===== src/rtl/alu_seq.sv =====
// Sequencer in front of the shared W-bit ALU: one-shot ALU commands plus an
// unsigned shift-add multiply (ADD/SHL/SHR only) with exact overflow detection.
module alu_seq #(
  parameter int W = 16
) (
  input  logic         clk,
  input  logic         rst,
  input  logic         start,
  input  logic [3:0]   op,
  input  logic [W-1:0] opa,
  input  logic [W-1:0] opb,
  output logic         ready,
  output logic         done,
  output logic         err,
  output logic [W-1:0] result,
  output logic         res_z,
  output logic         res_n,
  output logic         res_c,
  output logic [2:0]   alu_func,
  output logic [W-1:0] alu_a,
  output logic [W-1:0] alu_b,
  input  logic [W-1:0] alu_r,
  input  logic         alu_z,
  input  logic         alu_n,
  input  logic         alu_c
);
  typedef enum logic [2:0] {
    ST_IDLE, ST_EXEC, ST_ADD, ST_SHL, ST_SHR, ST_DONE
  } state_t;

  localparam logic [2:0] F_ADD = 3'b000;
  localparam logic [2:0] F_SHL = 3'b011;
  localparam logic [2:0] F_SHR = 3'b100;

  state_t         state_q, state_d;
  logic [2:0]     func_q, func_d;
  logic [W-1:0]   a_q, a_d, b_q, b_d;
  logic [W-1:0]   acc_q, acc_d, m_q, m_d, q_q, q_d;
  logic           m_lost_q, m_lost_d, ovf_q, ovf_d;
  logic [W-1:0]   result_q, result_d;
  logic           z_q, z_d, n_q, n_d, c_q, c_d, err_q, err_d;

  always_comb begin
    state_d  = state_q;
    func_d   = func_q;
    a_d      = a_q;
    b_d      = b_q;
    acc_d    = acc_q;
    m_d      = m_q;
    q_d      = q_q;
    m_lost_d = m_lost_q;
    ovf_d    = ovf_q;
    result_d = result_q;
    z_d      = z_q;
    n_d      = n_q;
    c_d      = c_q;
    err_d    = err_q;
    case (state_q)
      ST_IDLE, ST_DONE: begin
        state_d = ST_IDLE;
        if (start) begin
          err_d = 1'b0;
          if (!op[3]) begin
            func_d  = op[2:0];
            a_d     = opa;
            b_d     = opb;
            state_d = ST_EXEC;
          end else if (op[2:0] == 3'b000) begin
            acc_d    = '0;
            m_d      = opa;
            q_d      = opb;
            m_lost_d = 1'b0;
            ovf_d    = 1'b0;
            if (opb == '0) begin
              result_d = '0;
              z_d      = 1'b1;
              n_d      = 1'b0;
              c_d      = 1'b0;
              state_d  = ST_DONE;
            end else if (opb[0]) begin
              state_d = ST_ADD;
            end else begin
              state_d = ST_SHL;
            end
          end else begin
            err_d   = 1'b1;
            state_d = ST_DONE;
          end
        end
      end
      ST_EXEC: begin
        result_d = alu_r;
        z_d      = alu_z;
        n_d      = alu_n;
        c_d      = alu_c;
        state_d  = ST_DONE;
      end
      ST_ADD: begin
        // A multiplicand bit shifted out earlier only matters once it is added.
        acc_d   = alu_r;
        ovf_d   = ovf_q | alu_c | m_lost_q;
        state_d = ST_SHL;
      end
      ST_SHL: begin
        m_d      = alu_r;
        m_lost_d = m_lost_q | alu_c;
        state_d  = ST_SHR;
      end
      ST_SHR: begin
        q_d = alu_r;
        if (alu_z) begin
          result_d = acc_q;
          z_d      = (acc_q == '0);
          n_d      = acc_q[W-1];
          c_d      = ovf_q;
          state_d  = ST_DONE;
        end else if (alu_r[0]) begin
          state_d = ST_ADD;
        end else begin
          state_d = ST_SHL;
        end
      end
      default: state_d = ST_IDLE;
    endcase
  end

  always_comb begin
    alu_func = 3'b000;
    alu_a    = '0;
    alu_b    = '0;
    case (state_q)
      ST_EXEC: begin
        alu_func = func_q;
        alu_a    = a_q;
        alu_b    = b_q;
      end
      ST_ADD: begin
        alu_func = F_ADD;
        alu_a    = acc_q;
        alu_b    = m_q;
      end
      ST_SHL: begin
        alu_func = F_SHL;
        alu_a    = m_q;
      end
      ST_SHR: begin
        alu_func = F_SHR;
        alu_a    = q_q;
      end
      default: ;
    endcase
  end

  always_ff @(posedge clk) begin
    if (rst) begin
      state_q  <= ST_IDLE;
      func_q   <= 3'b000;
      a_q      <= '0;
      b_q      <= '0;
      acc_q    <= '0;
      m_q      <= '0;
      q_q      <= '0;
      m_lost_q <= 1'b0;
      ovf_q    <= 1'b0;
      result_q <= '0;
      z_q      <= 1'b0;
      n_q      <= 1'b0;
      c_q      <= 1'b0;
      err_q    <= 1'b0;
    end else begin
      state_q  <= state_d;
      func_q   <= func_d;
      a_q      <= a_d;
      b_q      <= b_d;
      acc_q    <= acc_d;
      m_q      <= m_d;
      q_q      <= q_d;
      m_lost_q <= m_lost_d;
      ovf_q    <= ovf_d;
      result_q <= result_d;
      z_q      <= z_d;
      n_q      <= n_d;
      c_q      <= c_d;
      err_q    <= err_d;
    end
  end

  assign ready  = (state_q == ST_IDLE) || (state_q == ST_DONE);
  assign done   = (state_q == ST_DONE);
  assign err    = err_q;
  assign result = result_q;
  assign res_z  = z_q;
  assign res_n  = n_q;
  assign res_c  = c_q;
endmodule

===== config.mk =====
export PLATFORM = ihp-sg13g2
export DESIGN_NAME = alu_seq
export DESIGN_NICKNAME = d
export VERILOG_FILES = /design/src/rtl/alu_seq.sv
export SDC_FILE = /design/constraint.sdc
export NUM_CORES = 1
export LEC_CHECK = 0
export BUFFER_PORTS_ARGS = -buffer_cell sg13g2_buf_2
export CAP_MARGIN = 20
export CELL_PAD_IN_SITES_DETAIL_PLACEMENT = 0
export CELL_PAD_IN_SITES_GLOBAL_PLACEMENT = 1
export CORE_MARGIN = 24
export CORE_UTILIZATION = 45
export DETAILED_ROUTE_END_ITERATION = 10
export GPL_TIMING_DRIVEN = 1
export PLACE_DENSITY_LB_ADDON = 0.25
export SLEW_MARGIN = 30
export SYNTH_ARGS = -nofsm -noshare
export SYNTH_HDL_FRONTEND = slang
export SYNTH_SLANG_ARGS = --single-unit

===== constraint.sdc =====
create_clock -name clk -period 1.5 [get_ports clk]
set_input_delay 0.15 -clock clk [delete_from_list [all_inputs] [get_ports clk]]
set_output_delay 0.15 -clock clk [all_outputs]
set_load 0.1 [all_outputs]

Yosys cells after proc, flatten, opt, wreduce, memory -nomap -nowiden
Cells that the tools add are included.
Widths: inputs -> output; s select.
Cells by class
  equal/unequal tests: 10
  multiplexer cells: 50
  bitwise gates (word level): 4
  reduce and logical (&&, ||, !) cells: 16
Operator list (number)
  $mux 16: 14
  $pmux 16 s2: 4
  $pmux 16 s4: 1
  $pmux 16 s3: 1
  $logic_not 16->1: 2
  $mux 1: 18
  $mux 3: 5
  $pmux 3 s5: 1
  $reduce_and 4->1: 3
  $ne 2x2->1 const B: 5
  $pmux 1 s3: 3
  $pmux 3 s3: 1
  $eq 3x2->1 const B: 2
  $eq 3x3->1 const B: 2
  $logic_not 3->1: 2
  $reduce_and 6->1: 1
  $reduce_bool 2->1: 3
  $pmux 1 s2: 2
  $eq 3x1->1 const B: 1
  $or 1x1->1: 3
  $reduce_and 3->1: 1
  $reduce_bool 3->1: 1
  $reduce_and 2->1: 1
  $reduce_or 2->1: 1
  other kinds (2): 2
Storage, ports and cells
  register bits: 108
  input port bits: 58
  output and inout port bits: 57
  word-level logic and storage cells: 94

Logic depth before layout (Yosys ltp)
Gate-level depths: netlist of the first run.
  depth in word-level cells: 6
  mapped depth: 9

Least setup slack after synthesis of the first run
No wires, ideal clock.
  kind: register to register
  start point: reg state_q[0]
  end point: reg result_q[10], in the netlist result[10]
  library setup time: 0.126 ns
  arrival: 1.715 ns
  required time: 1.374 ns
  path slack: -0.342 ns
  stages on the path, launching flop included: 10
  path buffers: 4
  clock period less this slack: 1.842 ns
  path through: dfrbpq_1 > buf_16 > xor2_1 > nor2_1 > or2_1 > buf_1 > buf_8 > buf_4 > nand3_1 > a21oi_1
On the way
  longest elaborated chain between the ends: 4
  elaborated cells between the ends (all ways): 13
RTL lines
  from (decl): line 35  | state_t state_q, state_d;
  from (signal assigned): line 171  | state_q <= state_d;
  $eq 3x3->1 / $logic_not 3->1 (equally long branches): line 58  | case (state_q)
  $reduce_or 2->1: line 58
  $ne 2x2->1 (no source line) / $reduce_bool 3->1 (equally long branches)
  $reduce_and 6->1 (no source line)
  to (signal assigned): line 180  | result_q <= result_d;
  to (decl): line 40  | logic [W-1:0] result_q, result_d;
Several ways; a longest one is shown, not always the timed one.
A chain may end at the register's enable or synchronous reset.

Worst setup path in the final report of the first run
  start point: reg state_q[2]
  end point: out alu_a[0]
On the way
  longest elaborated chain between the ends: 2
  elaborated cells between the ends (all ways): 5
RTL lines
  $eq 3x3->1 (tied with other cells): line 131  | case (state_q)
  $pmux 16 s4 (*): line 131
  to (decl): line 20  | output logic [W-1:0] alu_a,
Mark *: on every way between the ends. The rest lies on a longest branch, timed or not.

==> flow_metrics.py, run 1 <==
metrics = {
    "sta": {
        "slew_headroom": 0.858,
        "finalCritPeriodShare": 1.01,
        "worst_pin_slew_ps": 357,
        "max_freq_mhz": 662,
        "drv_slew": 0,
        "drv_fanout": 1,
        "setup_viol": 1,
        "rsz0062_at_grt": "true",
        "period_minus_slack_ps": 1510,
        "final_hold_viol_count": 0,
        "finClkSkew_ps": 9.37,
        "setup_ws_ps": -11.6,
    },
    "routing": {
        "vias": 5843,
        "drt-pass1-iter-count": 4,
        "wire_per_inst_um": 29.7,
        "wirelength_mm": 29.1,
        "drc_errors": 0,
        "detail-route-antenna-nets": 0,
        "wl_metal4_mm": 1.09,
        "routed_via_density": 5.97,
        "metal3WireLength_mm": 12.3,
        "drt-metal2-wl_mm": 15.7,
        "drt_iter0_drc": 379,
    },
    "cts": {
        "numCtsBuffers": 17,
        "tritoncts": "built",
        "clk-insertion-delay-late_ps": 300,
        "clk_pin_slew_ps": 30,
        "cts_max_path_buffers": 2,
        "cts_sinks": 108,
        "h-tree-depth": 4,
        "clock_tree.root_cell": "buf_8",
    },
    "global_route": {
        "antenna_found_initial": 0,
        "grt_pass1_wl_mm": 42.6,
        "grt-ovfl-total": 0,
        "track_usage": 0.0899,
        "grt_pass1_vias": 5854,
        "grt_max_degree": 17,
    },
    "synthesis": {
        "yosysSeqAreaShare": 0.479,
        "synth_top_area_cell": "dfrbpq_1",
        "syn_area_per_cell_um2": 16.6,
        "synth.ff_latch_count": 108,
        "synth-compound-area-share": 0.159,
        "synthCells": 664,
        "synthMuxAreaShare": 0.0526,
        "synth-xor-area-share": 0.00131,
        "synth.area.top_cells": "dfrbpq_1 (48%), a22oi_1 (8.2%), nand2_1 (5.9%), mux2_1 (5.3%), a21oi_1 (4.9%)",
        "yosysTopAreaCellShare": 0.479,
        "synth.distinct_cells": 34,
        "yosys_warnings": 1,
        "synth-simple-area-share": 0.216,
        "synthesis.area_um2": 11000,
        "synth_comb_area_leader": "simple AND/OR/NAND/NOR gates",
        "synth_flop_cell": "dfrbpq_1",
    },
    "worst_hold_path": {
        "hold_class": "input pin to flop",
    },
    "die": {
        "die-area_um2": 41900,
        "core-area_um2": 23700,
        "start_util": 0.467,
        "die_x_um": 205,
        "die_y_um": 205,
        "ios": 115,
        "taps": 0,
        "num_rows": 40,
    },
    "layout": {
        "drive_above_1_share": 0.266,
        "syn2layout_area_growth_pct": 40.9,
        "antenna_cells": 0,
        "nFillCells": 1172,
        "layout.nets": 1034,
    },
    "worst_setup_path": {
        "cp_max_fo": 8,
        "critPathArrivalTime_ps": 1360,
        "start_kind": "flop",
        "slowest_delay_ps": 220,
        "endpoint_kind": "output port",
        "cp_data_required_time_ps": 1350,
        "crit_chain": "nor2b_2 > nor2b_2 > buf_8 > buf_8 > a22oi_1 > nand2_2 > buf_16",
        "critical_path_class": "flop to output port",
        "slowest_stage": "nor2b_2",
    },
    "outcome": {
        "violations": "max-fanout violations, negative setup slack",
        "status": "finished, violations left",
    },
    "placed_design": {
        "port_buffers": 114,
        "pre_cts_slack_ps": -92.6,
        "routabilityCongestion": 0.530,
        "post-dp-hpwl_mm": 22.6,
    },
    "power_and_ir_drop": {
        "power_leakage_nw": 640,
        "p_per_area_nw_per_um2": 663,
        "ir_drop_v": 0.0127,
        "power_mw": 10.3,
    },
    "run": {
        "cap_violations": 0,
    },
}
path summary, 6_finish.rpt:
path | start | endpoint | slack (ps) | depth (start not counted)
worst min-delay path | opa[6] | a_q[6]$_SDFFE_PP0P_ | 30 | 3
worst max-delay path | state_q[2]$_SDFF_PP0_ | alu_a[0] | -10 | 7
worst max register to register | state_q[2]$_SDFF_PP0_ | q_q[10]$_SDFFE_PP0P_ | 10 | 9
worst min register to register | result[15]$_SDFFE_PP0P_ | result[15]$_SDFFE_PP0P_ | 300 | 2
Yosys cell counts, drive strengths merged (9+ instances only):
| cell type | n |
|---|---|
| a22oi | 83 |
| dfrbpq | 108 |
| a21o | 21 |
| mux2 | 32 |
| nand2 | 90 |
| nor4 | 10 |
| nor2 | 88 |
| inv | 21 |
| buf | 61 |
| nand3 | 21 |
| nor2b | 9 |
| a21oi | 60 |
| nor3 | 37 |
stage by stage:
step	util	area [um2]	hold WS (ps)	TNS [ps]	instances
after floorplan	-	11800	256	0	771
after global routing	0.658	15600	6.12	-487	978
after global placement	0.597	14100	278	-1090	932
after detailed placement	0.597	14100	287	-1250	932
after CTS	0.639	15100	2.33	-48.0	955
final	0.658	15600	32.8	-11.6	978
power by group:
part | internal, mW | total [mW] | switching [mW]
Sequential | 4.43 | 4.60 | 0.165
Combinational | 1.37 | 3.28 | 1.91
Clock | 1.60 | 2.44 | 0.836
Total | 7.41 | 10.3 | 2.91
logic make-up (layout without fill, tap and decap cells):
group / Yosys count / in the layout
buffers and inverters: 84 / 291
other: 1 / 108
AOI/OAI and AO/OA: 168 / 168
and+or+nand+nor: 270 / 270
muxes: 32 / 32
DFF: 108 / 108
xor gates and xnor gates: 1 / 1
worst max-delay path, delay by kind of cell, from the launching register on:
family | cells | cell delay (ps)
AND/OR/NAND/NOR | 3 | 440
buffers and inverters | 3 | 310
flip-flops | 1 | 200
AO/OA/AOI/OAI | 1 | 110
cell type report:
| cell class | instances | area (um2) | share of cell area |
|---|---|---|---|
| clock buffers | 17 | 749 | 0.0482 |
| clock inverters | 4 | 21.8 | 0.00140 |
| inverters | 21 | 143 | 0.00921 |
| multi-input cells | 471 | 4820 | 0.309 |
| flip-flops and latches | 108 | 5300 | 0.340 |
| tie cells | 108 | 784 | 0.0504 |
| repair buffers | 249 | 3750 | 0.241 |
state kept, by name, summed over array words and instances (netlist names):
register  count
func_q        3
res_z         1
a_q          16
state_q       3
result       16
q_q          16
ovf_q         1
acc_q        16
err           1
b_q          16
m_lost_q      1
res_c         1
res_n         1
m_q          16
placed cells by master (no fill, tap or decap), types with 9 or more instances in the layout:
cell	instances
a21o_1	21
a21oi_1	60
a22oi_1	83
buf_1	84
buf_16	49
buf_2	95
buf_4	9
buf_8	28
dfrbpq_1	105
inv_1	9
inv_2	16
mux2_1	32
nand2_1	76
nand2_2	14
nand3_1	21
nor2_1	65
nor2_2	23
nor3_1	25
nor3_2	12
tiehi	108
metal layers:
layer	share of wire	GRT usage
Metal2	0.54	0.228
Metal3	0.42	0.139
Metal4	0.037	0.00189
Metal5	0	0
repair_timing:
action | CTS | global route
cloned | 0 | 0
setup endpoints to repair | 33 | 56
hold buffers | 0 | 1
hold endpoints to repair | 0 | 1
setup buffers | 2 | 22
pin swaps | 1 | 21
resized for setup | 60 | 34
Power figures use the tool's default switching activity.
==> run 2: changes to the inputs <==
- TNS_END_PERCENT: not set -> 5
==> run 2 against run 1 <==
The run ends with max-fanout violations unresolved. Final area down 0.80%. Non-clock buffer count down 5. Critical path depth unchanged. Largest cell class unchanged. Clock skew down 2.3 ps. Sequential cell count unchanged. Die area unchanged. Sequential share of layout area up 0.28 points. Global-route usage unchanged. Power down 0.65%. Worst hold slack about the same. Fmax up 3.8%.
==> flow_metrics.py, run 2 (synthesis gave the netlist of run 1 again) <==
metrics = {
    "outcome": {
        "status": "finished, violations left",
        "violations": "max-fanout violations",
    },
    "layout": {
        "nFillCells": 1187,
        "multi_input_area_um2": 4820,
        "final_util": 0.652,
        "drive_above_1_share": 0.268,
        "fin_cells": 973,
        "final_common_cell": "tiehi",
        "layout_common_cells": "tiehi (108), dfrbpq_1 (105), buf_2 (98), a22oi_1 (83), buf_1 (79)",
        "design_area_um2": 15400,
        "syn2layout_area_growth_pct": 39.8,
        "antenna_cells": 0,
        "regArea_um2": 5300,
        "layout.nets": 1029,
    },
    "sta": {
        "slew_headroom": 0.854,
        "final_hold_viol_count": 0,
        "finalCritPeriodShare": 0.971,
        "max_freq_mhz": 687,
        "rsz0062_at_grt": "true",
        "finClkSkew_ps": 7.04,
        "drv_slew": 0,
        "worst_pin_slew_ps": 366,
        "setup_viol": 0,
        "tns_ps": 0,
        "drv_fanout": 1,
        "period_minus_slack_ps": 1460,
    },
    "run": {
        "cap_violations": 0,
    },
    "worst_hold_path": {
        "hold_class": "input pin to flop",
    },
    "die": {
        "core-area_um2": 23700,
        "die_x_um": 205,
        "die-area_um2": 41900,
        "die_y_um": 205,
        "taps": 0,
        "num_rows": 40,
        "ios": 115,
        "start_util": 0.467,
    },
    "cts": {
        "clock_tree.root_cell": "buf_8",
        "cts_sinks": 108,
        "clk_pin_slew_ps": 30,
        "cts_max_path_buffers": 2,
        "tritoncts": "built",
        "numCtsBuffers": 17,
        "clk-insertion-delay-late_ps": 300,
        "h-tree-depth": 4,
    },
    "worst_setup_path": {
        "r2r-end": "q_q[10]$_SDFFE_PP0P_",
        "r2r_slack_ps": 40,
        "start_kind": "flop",
        "reg2reg_depth": 9,
        "critPathArrivalTime_ps": 1310,
        "cp_data_required_time_ps": 1350,
        "critPathLaunch": "state_q[2]$_SDFF_PP0_",
        "cp_max_fo": 8,
        "crit_end": "alu_a[0]",
        "r2r-start": "state_q[2]$_SDFF_PP0_",
        "endpoint_kind": "output port",
        "critical_path_class": "flop to output port",
    },
    "placed_design": {
        "placedCellCount": 932,
        "post-dp-hpwl_mm": 22.6,
        "routabilityCongestion": 0.530,
        "port_buffers": 114,
        "dpl-instance-area_um2": 14100,
    },
    "routing": {
        "routed_via_density": 5.95,
        "drt-metal2-wl_mm": 15.9,
        "drt-pass1-iter-count": 4,
        "detail-route-antenna-nets": 0,
        "drc_errors": 0,
        "metal3WireLength_mm": 12.2,
        "vias": 5791,
        "drt_iter0_drc": 374,
        "wl_metal4_um": 909,
        "wirelength_mm": 29.0,
        "wire_per_inst_um": 29.8,
    },
    "global_route": {
        "grt_pass1_vias": 5854,
        "grt_max_degree": 17,
        "grt-ovfl-total": 0,
        "grt_pass1_wl_mm": 42.6,
        "track_usage": 0.0899,
        "antenna_found_initial": 0,
    },
    "power_and_ir_drop": {
        "p_per_area_nw_per_um2": 664,
        "power_leakage_nw": 642,
        "ir_drop_v": 0.0127,
        "power_mw": 10.2,
    },
}
## run 2: stage by stage
stage / hold WS (ps) / setup slack (ps)
6_report: 33.2 / 43.6
5_1_grt: 5.90 / -45.4
4_1_cts: 2.33 / -19.0
3_5_place_dp: 287 / -92.6
3_3_place_gp: 278 / -73.6
2_1_floorplan: 256 / 9.19
## run 2: cell type report
class / instances / share of cell area
flip-flops and latches: 108 / 0.343
tie cells: 108 / 0.0508
inverters: 21 / 0.00917
clock buffers: 17 / 0.0485
clock inverters: 4 / 0.00141
multi-input cells: 471 / 0.312
repair buffers: 244 / 0.235
## run 2: worst min-delay path by stage
stage	start	to	slack, ps	depth (start not counted)
2_1_floorplan	opa[0]	a_q[0]$_SDFFE_PP0P_	260	2
3_3_place_gp	ovf_q$_SDFFE_PP0P_	ovf_q$_SDFFE_PP0P_	280	2
5_1_grt	opa[12]	a_q[12]$_SDFFE_PP0P_	6	3
6_report	opa[6]	a_q[6]$_SDFFE_PP0P_	30	3
3_5_place_dp	ovf_q$_SDFFE_PP0P_	ovf_q$_SDFFE_PP0P_	290	2
4_1_cts	opa[3]	a_q[3]$_SDFFE_PP0P_	2	3
## run 2: metal layers
layer	global-route usage	share of wire
Metal5	0	0.000034
Metal4	0.00189	0.031
Metal2	0.228	0.55
Metal3	0.139	0.42
## run 2: report_power, final
group          switching (mW)  total, mW  internal [mW]
logic                    1.89       3.21           1.32
registers               0.165       4.59           4.43
clock network           0.837       2.44           1.60
total                    2.90       10.2           7.35
## run 2: critical path: stages, from the launching register on
cell and delay, ps:
dfrbpq_2 200, nor2b_2 120, nor2b_2 190, buf_8 120, buf_8 80, a22oi_1 110, nand2_2 80, buf_16 100
## run 2: what timing repair did
item | in CTS | in global routing
hold buffers | 0 | 1
setup endpoints to repair | 33 | 56
hold endpoints to repair | 0 | 1
pin swaps | 1 | 22
setup buffers | 2 | 17
gates cloned | 0 | 0
gates resized for setup | 60 | 28
